<file path="config.mk">
export PLATFORM = ihp-sg13g2
export DESIGN_NAME = tc_operand_packer
export DESIGN_NICKNAME = d
export VERILOG_FILES = /design/src/rtl/tc_operand_packer.sv
export SDC_FILE = /design/constraint.sdc
export NUM_CORES = 2
export LEC_CHECK = 0
export ABC_AREA = 1
export ABC_CLOCK_PERIOD_IN_PS = 1400
export BUFFER_PORTS_ARGS = -buffer_cell sg13g2_buf_2
export CAP_MARGIN = 20
export CORE_UTILIZATION = 45
export CTS_CLUSTER_SIZE = 4
export DETAILED_ROUTE_END_ITERATION = 10
export PLACE_DENSITY = 0.78
export SLEW_MARGIN = 15
export SYNTH_ARGS = -nofsm -noshare
export SYNTH_HDL_FRONTEND = slang
export SYNTH_SLANG_ARGS = --single-unit
</file>
<file path="constraint.sdc">
create_clock -name clk -period 1.4 [get_ports clk]
set_input_delay 0.21 -clock clk [delete_from_list [all_inputs] [get_ports clk]]
set_output_delay 0.21 -clock clk [all_outputs]
set_load 0.005 [all_outputs]
</file>
<file path="src/rtl/tc_operand_packer.sv">
// Width-converting packer: narrow AXI-Stream beats in, full OUT_W words out.
// A tlast that falls mid-word emits a zero-padded word with per-lane keep bits.
module tc_operand_packer #(
   parameter  int IN_W  = 128,
   parameter  int OUT_W = 512,
   localparam int RATIO = OUT_W / IN_W,
   localparam int IDX_W = (RATIO > 1) ? $clog2(RATIO) : 1
) (
   input  logic               clk,
   input  logic               rst_n,
   input  logic               en_i,
   input  logic [IN_W-1:0]    s_axis_tdata,
   input  logic               s_axis_tvalid,
   input  logic               s_axis_tlast,
   output logic               s_axis_tready,
   output logic [OUT_W-1:0]   m_axis_tdata,
   output logic [RATIO-1:0]   m_axis_tkeep,
   output logic               m_axis_tlast,
   output logic               m_axis_tvalid,
   input  logic               m_axis_tready,
   output logic               busy_o,
   output logic [15:0]        pkt_cnt_o
);

   logic [OUT_W-1:0] acc_q, acc_d;
   logic [IDX_W-1:0] idx_q, idx_d;
   logic [RATIO-1:0] keep_q, keep_d;
   logic [OUT_W-1:0] outData_q, outData_d;
   logic [RATIO-1:0] outKeep_q, outKeep_d;
   logic             outLast_q, outLast_d;
   logic             outValid_q, outValid_d;
   logic [15:0]      pktCnt_q, pktCnt_d;
   logic             busy_q, busy_d;

   logic             ready;
   logic             accept;
   logic             complete;
   logic             outHandshake;
   logic [OUT_W-1:0] mergedData;
   logic [RATIO-1:0] mergedKeep;

   // Ready is held low during reset so the upstream never sees a phantom accept.
   assign ready        = rst_n && en_i && (!outValid_q || m_axis_tready);
   assign accept       = s_axis_tvalid && ready;
   assign complete     = accept && ((idx_q == IDX_W'(RATIO - 1)) || s_axis_tlast);
   assign outHandshake = outValid_q && m_axis_tready;

   // Lanes above idx are still zero in acc, so the merge is already zero-padded.
   always_comb begin
      mergedData = acc_q;
      mergedKeep = keep_q;
      mergedData[int'(idx_q) * IN_W +: IN_W] = s_axis_tdata;
      mergedKeep[idx_q] = 1'b1;
   end

   always_comb begin
      acc_d      = acc_q;
      idx_d      = idx_q;
      keep_d     = keep_q;
      outData_d  = outData_q;
      outKeep_d  = outKeep_q;
      outLast_d  = outLast_q;
      outValid_d = outValid_q;
      pktCnt_d   = pktCnt_q;

      if (outHandshake) begin
         outValid_d = 1'b0;
         if (outLast_q) begin
            pktCnt_d = pktCnt_q + 16'd1;
         end
      end

      if (complete) begin
         outData_d  = mergedData;
         outKeep_d  = mergedKeep;
         outLast_d  = s_axis_tlast;
         outValid_d = 1'b1;
         acc_d      = '0;
         keep_d     = '0;
         idx_d      = '0;
      end else if (accept) begin
         acc_d  = mergedData;
         keep_d = mergedKeep;
         idx_d  = idx_q + IDX_W'(1);
      end

      busy_d = (idx_d != '0) || outValid_d;
   end

   always_ff @(posedge clk or negedge rst_n) begin
      if (!rst_n) begin
         acc_q      <= '0;
         idx_q      <= '0;
         keep_q     <= '0;
         outData_q  <= '0;
         outKeep_q  <= '0;
         outLast_q  <= 1'b0;
         outValid_q <= 1'b0;
         pktCnt_q   <= '0;
         busy_q     <= 1'b0;
      end else begin
         acc_q      <= acc_d;
         idx_q      <= idx_d;
         keep_q     <= keep_d;
         outData_q  <= outData_d;
         outKeep_q  <= outKeep_d;
         outLast_q  <= outLast_d;
         outValid_q <= outValid_d;
         pktCnt_q   <= pktCnt_d;
         busy_q     <= busy_d;
      end
   end

   assign s_axis_tready = ready;
   assign m_axis_tdata  = outData_q;
   assign m_axis_tkeep  = outKeep_q;
   assign m_axis_tlast  = outLast_q;
   assign m_axis_tvalid = outValid_q;
   assign busy_o        = busy_q;
   assign pkt_cnt_o     = pktCnt_q;

endmodule
</file>
<file path="ihp-sg13g2_excerpts/config.mk">
# Some lines of ihp-sg13g2/config.mk
# The design's config.mk overrides what is set with ?=.
export DONT_USE_CELLS += \
sg13g2_lgcp_1 \
sg13g2_sighold \
sg13g2_slgcp_1 \
sg13g2_dfrbp_2
export IO_PLACER_V ?= Metal2
export IO_PLACER_H ?= Metal3
export CORE_MARGIN ?= 17.5
export PLACE_DENSITY ?= 0.65
export MIN_ROUTING_LAYER    ?= Metal2
export MAX_ROUTING_LAYER    ?= Metal5
</file>
<file path="ihp-sg13g2_excerpts/tech.lef">
# Some lines of ihp-sg13g2/lef/sg13g2_tech.lef
LAYER Metal1
  TYPE ROUTING ;
  DIRECTION HORIZONTAL ;
  PITCH 0.42 ;
  WIDTH 0.16 ;
END Metal1
LAYER Metal2
  TYPE ROUTING ;
  DIRECTION VERTICAL ;
  PITCH 0.48 ;
  WIDTH 0.20 ;
END Metal2
LAYER Metal3
  TYPE ROUTING ;
  DIRECTION HORIZONTAL ;
  PITCH 0.42 ;
  WIDTH 0.20 ;
END Metal3
LAYER Metal4
  TYPE ROUTING ;
  DIRECTION VERTICAL ;
  PITCH 0.48 ;
  WIDTH 0.20 ;
END Metal4
LAYER Metal5
  TYPE ROUTING ;
  DIRECTION HORIZONTAL ;
  PITCH 0.42 ;
  WIDTH 0.20 ;
END Metal5
# Some lines of ihp-sg13g2/lef/sg13g2_stdcell.lef
SITE CoreSite
  CLASS CORE ;
  SIZE 0.48 BY 3.78 ;
END CoreSite
</file>
<file path="ihp-sg13g2_excerpts/setRC.tcl">
# Some lines of ihp-sg13g2/setRC.tcl
# Resistance in kohm and capacitance in pF, per um of wire. Final timing uses extracted values instead.
set_layer_rc -layer Metal2 -resistance 2.53519E-03 -capacitance 1.69121E-04
set_layer_rc -layer Metal3 -resistance 1.54329E-03 -capacitance 1.82832E-04
set_layer_rc -layer Metal4 -resistance 6.31424E-04 -capacitance 1.66454E-04
set_layer_rc -layer Metal5 -resistance 6.84051E-04 -capacitance 8.57431E-05
set_wire_rc -signal -resistance 2.07259E-03 -capacitance 1.73072E-04
set_wire_rc -clock -resistance 2.48603E-03 -capacitance 1.44812E-04
</file>
<file path="ihp-sg13g2_excerpts/cells.lib">
/* Parts of the Liberty data used for synthesis and timing (excerpt, values as in the source).
   Cells: for some kinds of gate, the type with the most instances after synthesis. It also covers
   part of the worst setup path after synthesis. Delay tables are given for some arcs of that path,
   cut to the rows and columns near its slews and loads. Where several tables fit an arc's edges,
   the slowest sets its delay; tables that set no delay on this path are left out. Other cells,
   attributes and tables are omitted. */
/* ihp-sg13g2/lib/sg13g2_stdcell_typ_1p20V_25C.lib */
library (sg13g2_stdcell_typ_1p20V_25C) {
  delay_model : table_lookup;
  capacitive_load_unit (1,pf);
  leakage_power_unit : "1pW";
  time_unit : "1ns";
  voltage_unit : "1V";
  input_threshold_pct_fall : 50;
  input_threshold_pct_rise : 50;
  nom_temperature : 25;
  nom_voltage : 1.2;
  output_threshold_pct_fall : 50;
  output_threshold_pct_rise : 50;
  slew_lower_threshold_pct_fall : 20;
  slew_lower_threshold_pct_rise : 20;
  slew_upper_threshold_pct_fall : 80;
  slew_upper_threshold_pct_rise : 80;
  operating_conditions (sg13g2_stdcell_typ_1p20V_25C) {
    process : 1;
    temperature : 25;
    voltage : 1.2;
  }
  lu_table_template (TIMING_DELAY_7x7ds1) {
    variable_1 : input_net_transition;
    variable_2 : total_output_net_capacitance;
  }
  cell (sg13g2_buf_4) {
    area : 14.5152;
    pin (X) {
      direction : "output";
      function : "A";
      timing () {
        related_pin : "A";
        timing_sense : positive_unate;
        timing_type : combinational;
        cell_fall (TIMING_DELAY_7x7ds1) {
          index_1 ("0.0186, 0.0966, 0.174");
          index_2 ("0.001, 0.0936");
          values ( \
            "0.0624446, 0.126646", \
            "0.0998451, 0.165055", \
            "0.124525, 0.191821" \
          );
        }
      }
    }
    pin (A) {
      direction : "input";
      capacitance : 0.00370215;
    }
  }
  cell (sg13g2_dfrbpq_1) {
    area : 48.9888;
    cell_leakage_power : 510.516;
    pin (Q) {
      direction : "output";
      function : "IQ";
      timing () {
        related_pin : "CLK";
        timing_sense : non_unate;
        timing_type : rising_edge;
        cell_rise (TIMING_DELAY_7x7ds1) {
          index_1 ("0.0186, 0.0966, 0.174");
          index_2 ("0.001, 0.0234");
          values ( \
            "0.156312, 0.221556", \
            "0.193883, 0.259702", \
            "0.219552, 0.28525" \
          );
        }
      }
    }
    pin (CLK) {
      direction : "input";
      capacitance : 0.00276968;
    }
    pin (D) {
      direction : "input";
      capacitance : 0.00141962;
    }
    pin (RESET_B) {
      direction : "input";
      capacitance : 0.00508666;
    }
    ff (IQ,IQN) {
      clear : "RESET_B'";
      clocked_on : "CLK";
      next_state : "D";
    }
  }
  cell (sg13g2_inv_1) {
    area : 5.4432;
    cell_leakage_power : 63.0032;
    pin (Y) {
      direction : "output";
      function : "!(A)";
    }
    pin (A) {
      direction : "input";
      capacitance : 0.00286745;
    }
  }
  cell (sg13g2_nand2_1) {
    area : 7.2576;
    pin (Y) {
      direction : "output";
      function : "!(A*B)";
      timing () {
        related_pin : "B";
        timing_sense : negative_unate;
        timing_type : combinational;
        cell_fall (TIMING_DELAY_7x7ds1) {
          index_1 ("0.0186, 0.0966, 0.174");
          index_2 ("0.001, 0.0234, 0.039");
          values ( \
            "0.0350609, 0.128175, 0.191859", \
            "0.0596944, 0.16506, 0.229528", \
            "0.0739712, 0.196359, 0.264002" \
          );
        }
      }
    }
    pin (A) {
      direction : "input";
      capacitance : 0.00288593;
    }
    pin (B) {
      direction : "input";
      capacitance : 0.00297812;
    }
  }
  cell (sg13g2_nor3_2) {
    area : 16.3296;
    pin (Y) {
      direction : "output";
      function : "!(A+B+C)";
      timing () {
        related_pin : "C";
        timing_sense : negative_unate;
        timing_type : combinational;
        cell_rise (TIMING_DELAY_7x7ds1) {
          index_1 ("0.0186, 0.0966, 0.174");
          index_2 ("0.001, 0.0468");
          values ( \
            "0.0462979, 0.253526", \
            "0.0695274, 0.282839", \
            "0.0837911, 0.313448" \
          );
        }
      }
    }
    pin (A) {
      direction : "input";
      capacitance : 0.00575969;
    }
    pin (B) {
      direction : "input";
      capacitance : 0.0057518;
    }
    pin (C) {
      direction : "input";
      capacitance : 0.00557185;
    }
  }
  cell (sg13g2_o21ai_1) {
    area : 9.072;
    cell_leakage_power : 126.64;
    pin (Y) {
      direction : "output";
      function : "!((A1+A2)*B1)";
    }
    pin (A1) {
      direction : "input";
      capacitance : 0.00337155;
    }
    pin (A2) {
      direction : "input";
      capacitance : 0.0033406;
    }
    pin (B1) {
      direction : "input";
      capacitance : 0.00320963;
    }
  }
  cell (sg13g2_xnor2_1) {
    area : 14.5152;
    pin (Y) {
      direction : "output";
      function : "!(A^B)";
      timing () {
        related_pin : "B";
        timing_sense : positive_unate;
        timing_type : combinational;
        when : "A";
        cell_fall (TIMING_DELAY_7x7ds1) {
          index_1 ("0.0186, 0.0966, 0.174");
          index_2 ("0.001, 0.0234, 0.039");
          values ( \
            "0.0719399, 0.16319, 0.226812", \
            "0.103958, 0.197621, 0.261463", \
            "0.124748, 0.219568, 0.283388" \
          );
        }
      }
    }
    pin (A) {
      direction : "input";
      capacitance : 0.00562179;
    }
    pin (B) {
      direction : "input";
      capacitance : 0.00508831;
    }
  }
}
</file>
== Yosys cells after proc, flatten, opt, wreduce, memory -nomap -nowiden ==
Cells that the tools add are included.

* Bits in registers: 1,053
* Input port bits: 134
* Word-level logic and storage cells: 42
* Output and inout bits: 536

* Eq/ne operators: 1
* Shift-type cells: 2
* Mux-type cells: 11
* Magnitude comparators: 2
* Bitwise logic cells: 1
* $add $sub $neg: 3
* Reduce and logical (&&, ||, !) cells: 13

{| class="wikitable"
|+ Operator list
! kind !! number
|-
| $mux W512 || 2
|-
| $bwmux W512 || 1
|-
| $shift A128 B33 Y512 const A || 1
|-
| $shiftx A128 B33 Y512 || 1
|-
| $neg A9 Y33 || 1
|-
| $add A16 B1 Y16 const B || 1
|-
| $mux W4 || 2
|-
| $logic_and A1 B1 Y1 || 6
|-
| $mux W2 || 2
|-
| $or A4 B4 Y4 || 1
|-
| $reduce_bool A2 Y1 || 2
|-
| $logic_or A1 B1 Y1 || 3
|-
| $lt A2 B3 Y1 const B || 1
|-
| $mux W1 || 3
|-
| $add A2 B1 Y2 const B || 1
|-
| $demux W1 S2 || 1
|-
| $eq A2 B2 Y1 const B || 1
|-
| $ge A2 B1 Y1 const B || 1
|-
| $reduce_and A2 Y1 || 1
|-
| $logic_not A1 Y1 || 1
|}

== Depth between registers and ports, before layout ==
* Depth after elaboration: 8
* Mapped depth: 12
* Mapped depth without buffers: 10

== Worst setup path after synthesis ==
OpenSTA, ideal clock, no wires.

* Kind: reg-to-reg
* Start point: register pktCnt_q[1], in the netlist pkt_cnt_o[1]
* End point: register pktCnt_q[15], in the netlist pkt_cnt_o[15]
* Path slack: 84 ps
* Arrival: 1,194 ps
* Cell stages (with the launch flop): 11
* Buffers on the path: 2
* Data required time: 1,278 ps
* Clock period less this slack: 1,316 ps
* Cells stage by stage: dfrbpq_1 > nand2_1 > nor3_2 > nand4_1 > buf_4 > nor3_2 > nand3_1 > buf_4 > nor3_2 > nand3_1 > xnor2_1

* Word-level cells in the longest chain between the ends: 1

{| class="wikitable"
|+ RTL lines
! what !! RTL line !! source
|-
| start, declared || 32 || <nowiki>logic [15:0] pktCnt_q, pktCnt_d;</nowiki>
|-
| start signal, assigned || 109 || <nowiki>pktCnt_q <= pktCnt_d;</nowiki>
|-
| $add A16 B1 Y16 || 69 || <nowiki>pktCnt_d = pktCnt_q + 16'd1;</nowiki>
|}

Every way passes these cells.
A chain may end at the register's enable or synchronous reset.

== Worst setup path after layout ==
* Start point: input port m_axis_tready
* End point: register outData_q[126], in the netlist m_axis_tdata[126]

* Word-level cells in the longest chain between the ends: 4

{| class="wikitable"
|+ RTL lines
! what !! RTL line !! source
|-
| start, declared || 20 || <nowiki>input logic m_axis_tready,</nowiki>
|-
| $logic_or A1 B1 Y1 || 43 || <nowiki>assign ready = rst_n && en_i && (!outValid_q || m_axis_tready);</nowiki>
|-
| $logic_and A1 B1 Y1 || 43 ||
|-
| $logic_and A1 B1 Y1 || 44 || <nowiki>assign accept = s_axis_tvalid && ready;</nowiki>
|-
| $logic_and A1 B1 Y1 || 45 || <nowiki>assign complete = accept && ((idx_q == IDX_W'(RATIO - 1)) || s_axis_tlast);</nowiki>
|-
| end signal, assigned || 105 || <nowiki>outData_q <= outData_d;</nowiki>
|-
| end, declared || 28 || <nowiki>logic [OUT_W-1:0] outData_q, outData_d;</nowiki>
|}

Every way passes these cells.

== The excerpt's cells in the synthesized netlist ==
{| class="wikitable"
|+ Cells by type
! library cell !! number !! area of all instances (um^2)
|-
| dfrbpq_1 || 1,053 || 51,585.2
|-
| o21ai_1 || 908 || 8,237.4
|-
| inv_1 || 533 || 2,901.2
|-
| nand2_1 || 390 || 2,830.5
|-
| xnor2_1 || 6 || 87.1
|-
| buf_4 || 5 || 72.6
|-
| nor3_2 || 3 || 49.0
|-
| other types (16) || 1,670 || 19,372.3
|-
| all cells || 4,568 || 85,135.3
|}

== Worst setup path after synthesis, arc by arc ==
OpenSTA, ideal clock, no wires.

* Kind: reg-to-reg
* Clock arrival at the launching flip-flop: 0.0000 ns

{| class="wikitable"
|+ Arcs
! library cell !! arc !! edges !! input slew (ns) !! load (pF) !! arc delay (ns)
|-
| dfrbpq_1 || CLK -> Q || rise -> rise || 0.0000 || 0.0170 || 0.1939
|-
| nand2_1 || B -> Y || rise -> fall || 0.0786 || 0.0054 || 0.0742
|-
| nor3_2 || C -> Y || fall -> rise || 0.0528 || 0.0054 || 0.0768
|-
| nand4_1 || A -> Y || rise -> fall || 0.0755 || 0.0036 || 0.0972
|-
| buf_4 || A -> X || fall -> fall || 0.0851 || 0.0133 || 0.1030
|-
| nor3_2 || C -> Y || fall -> rise || 0.0275 || 0.0141 || 0.1086
|-
| nand3_1 || A -> Y || rise -> fall || 0.1241 || 0.0036 || 0.0927
|-
| buf_4 || A -> X || fall -> fall || 0.0718 || 0.0159 || 0.0984
|-
| nor3_2 || C -> Y || fall -> rise || 0.0289 || 0.0197 || 0.1344
|-
| nand3_1 || A -> Y || rise -> fall || 0.1584 || 0.0051 || 0.1119
|-
| xnor2_1 || B -> Y || fall -> fall || 0.0887 || 0.0014 || 0.1025
|}

* Arrival: 1.1935 ns
* Data required time: 1.2776 ns
* Path slack: 0.0840 ns

==> reports/metrics.csv <==
stage,metric,value,unit
status,status,finished with violations,
status,violations,"fanout limit, setup timing",
floorplanning,num_tap_cells,0,
placed_design,dp_slack,-0.430,ns
clocking,clock-sinks,1053,
global_routing,grt_pass1_vias,42300,
synth,synthTopCellsByCount,"dfrbpq_1, o21ai_1, inv_1, nand3_1, mux2_1",
synth,netlist_area,85100,um2
synth,synthTopCellsByArea,"dfrbpq_1, mux2_1, o21ai_1, nand3_1, inv_1",
synth,postSynthCellCount,4568,
cells_and_area,design_area,120000,um2
floorplanning,io_pins,670,
synth,ys_seq_area_share,60.6,%
timing,setup-violations-final,770,
timing,finalHoldViolCount,0,
global_routing,grt_first_pass_wirelength,352,mm
floorplanning,core-area,187000,um2
detailed_routing,via_per_inst,7.00,
timing,finalCritPeriodShare,111,%
floorplanning,die_area,221000,um2
setup_path,rrSetupSlack,-0.16,ns
power,combPwrFrac,18.5,%
timing,rsz0062_at_grt,true,
power,p_leak,5680,nW
power,sw_frac_of_total,23.3,%
setup_path,end_kind,register,
cells_and_area,instances_no_fill,6286,
clocking,clk_latency,0.43,ns
run,maxCapViolCount,0,
floorplanning,start_util,45.5,%
global_routing,antenna_found_initial,0,
detailed_routing,drt-total-wl,249,mm
setup_path,cp.required,1.70,ns
cells_and_area,fill_cells,7436,
timing,whs,0.109,ns
synth,syn_area_per_cell,18.6,um2
power,ir_drop,22.5,mV
synth,synth.most_common_cell,dfrbpq_1,
synth,synth_area_leader_cell,dfrbpq_1,
detailed_routing,postRouteAntennaNets,0,
detailed_routing,vias,44000,
detailed_routing,metal4_length,21.5,mm
cells_and_area,utilization,64.1,%
worst_hold_path,hold_path_class,in2reg,
setup_path,crit_arrival,1.86,ns
placed_design,place.port_buffers,669,
clocking,htreeDepth,6,
power,p_int,105,mW
global_routing,grt_start_max_net_pins,17,
floorplanning,rows,114,
clocking,cts_buffers,345,
timing,finalCriticalPeriod,1.56,ns
clocking,cts_tree,done,
setup_path,start_kind,input pin,
floorplanning,die_w,470,um
timing,final.setup.worst_slack,-0.159,ns
placed_design,dpl_cell_area,99800,um2
power,clockPowerShare,38.0,%
setup_path,crit_fanout,8,
clocking,cts_buffer_depth,4,
power,p_sw,31.9,mW
timing,worst_pin_slew,0.296,ns
synth,yosysTopAreaCellShare,60.6,%
detailed_routing,wire_per_inst,39.7,um
timing,finClkSkew,0.0177,ns
synth,synth_cell_types,23,
synth,ys.flop_type,dfrbpq_1,
detailed_routing,route.detailed.drc,0,
detailed_routing,metal2_length,125,mm
detailed_routing,dr.pass1.iters,5,
synth,synth.net_count,4702,
cells_and_area,drive_gt1_share,26.2,%
cells_and_area,area_delta_synth_final,40.9,%
synth,ys_ff_latch,1053,
clocking,clkTransAtPathRegs,0.02,ns
floorplanning,die_h,470,um
placed_design,gp_congestion,0.606,
detailed_routing,dr.first_iter.drc_count,3975,
timing,drv_fanout,1,
global_routing,grt_overflow,0,
timing,max_slew_margin,88.2,%
placed_design,dpl.hpwl,158,mm
power,powerDensity,1140,nW/um2
global_routing,grtUsageTotal,13.7,%
synth,yosys_warnings,1,
setup_path,critPathKind,in2reg,
cells_and_area,diodes,0,
power,seqPwrFrac,43.5,%
clocking,clockRootBuffer,buf_16,
timing,max_freq,0.641,GHz
timing,slew_viol_final,0,
cells_and_area,fin_nets,6396,
placed_design,dp.cells,5845,
detailed_routing,metal3_length,102,mm
[path summary, 6_finish.rpt]
kind | to | depth (start not counted) | start
worst max-delay path | m_axis_tdata[126]$_DFFE_PN0P_ | 14 | m_axis_tready
worst min-delay path | acc_q[266]$_DFFE_PN0P_ | 5 | s_axis_tdata[10]
worst max register to register | m_axis_tdata[126]$_DFFE_PN0P_ | 14 | m_axis_tvalid$_DFF_PN0_
worst min register to register | keep_q[3]$_DFFE_PN0P_ | 1 | keep_q[3]$_DFFE_PN0P_
max in group asynchronous | m_axis_tdata[142]$_DFFE_PN0P_ | 6 | rst_n
min in group asynchronous | acc_q[430]$_DFFE_PN0P_ | 3 | rst_n
[registers in the layout, indices dropped and copies added, names as in the netlist]
| signal | count |
|---|---|
| busy_o | 1 |
| m_axis_tvalid | 1 |
| m_axis_tdata | 512 |
| idx_q | 2 |
| m_axis_tkeep | 4 |
| m_axis_tlast | 1 |
| acc_q | 512 |
| keep_q | 4 |
| pkt_cnt_o | 16 |
[layout by cell type (no fill, tap or decap), drive strengths merged]
cell type / instances
or3: 1
nand3: 515
and3: 1
nor2b: 3
dfrbpq: 1053
o21ai: 908
xnor2: 6
nor2: 143
dlygate4sd3: 6
buf: 2063
xor2: 5
mux2: 512
inv: 536
nand4: 1
nand2: 392
a21oi: 136
and2: 2
nor3: 3
[cells by family (layout without fill, tap and decap cells)]
group                  count (synthesis)  in the layout  share of synthesized area [%]
AND/OR/NAND/NOR                     1061           1061                           10.2
flip-flops                          1053           1053                           60.6
AO/OA/AOI/OAI                       1044           1044                           11.1
buffers and inverters                887           2605                           6.97
multiplexers                         512            512                           10.9
XOR/XNOR                              11             11                          0.188
[per-stage QoR]
stage	power [mW]	setup TNS (ns)
after floorplan	68.2	0
after global placement	81.3	-97.27
after detailed placement	82.2	-144.93
after CTS	135	-14.19
after global routing	140	-123.21
final	137	-39.52
[worst max-delay path, stage by stage]
cell,delay (ns)
buf_2,0.09
dlygate4sd3_1,0.41
nor2_2,0.05
inv_2,0.05
and3_1,0.15
nand2_2,0.11
nor2_2,0.09
buf_8,0.11
buf_2,0.10
buf_16,0.08
buf_16,0.07
buf_16,0.08
buf_8,0.08
mux2_1,0.17
[power groups by stage]
stage	Combinational, mW	Sequential [mW]	Clock, mW
2_1_floorplan	10.3	57.9	0
3_3_place_gp	22.3	59.1	0
3_5_place_dp	23.0	59.2	0
4_1_cts	24.3	59.3	51.6
5_1_grt	27.1	60.2	53.3
6_report	25.4	59.6	52.0
[per-layer routing]
| metal | vias up | part of all wire, % | track usage (%) |
|---|---|---|---|
| Metal1 | 19700 | - | - |
| Metal2 | 21300 | 50 | 34.4 |
| Metal3 | 2972 | 41 | 20.2 |
| Metal4 | 81 | 8.6 | 1.58 |
| Metal5 | - | 0.47 | 0.146 |
[timing repair]
action	CTS	global route
resized for setup	192	128
endpoints found under the setup margin	988	1007
hold buffers	6	0
hold endpoints to repair	6	0
setup buffers	36	30
pin swaps	20	15
[area by class of cell]
type	count	area [um2]	area share [%]
clock buffers	369	16700	14.0
clock inverters	2	12.7	0.0106
inverters	534	2920	2.43
multi-input cells	2628	27700	23.1
flip-flops and latches	1053	51600	43.0
repair buffers	1700	21000	17.5
(Power assumes the default switching activity.)
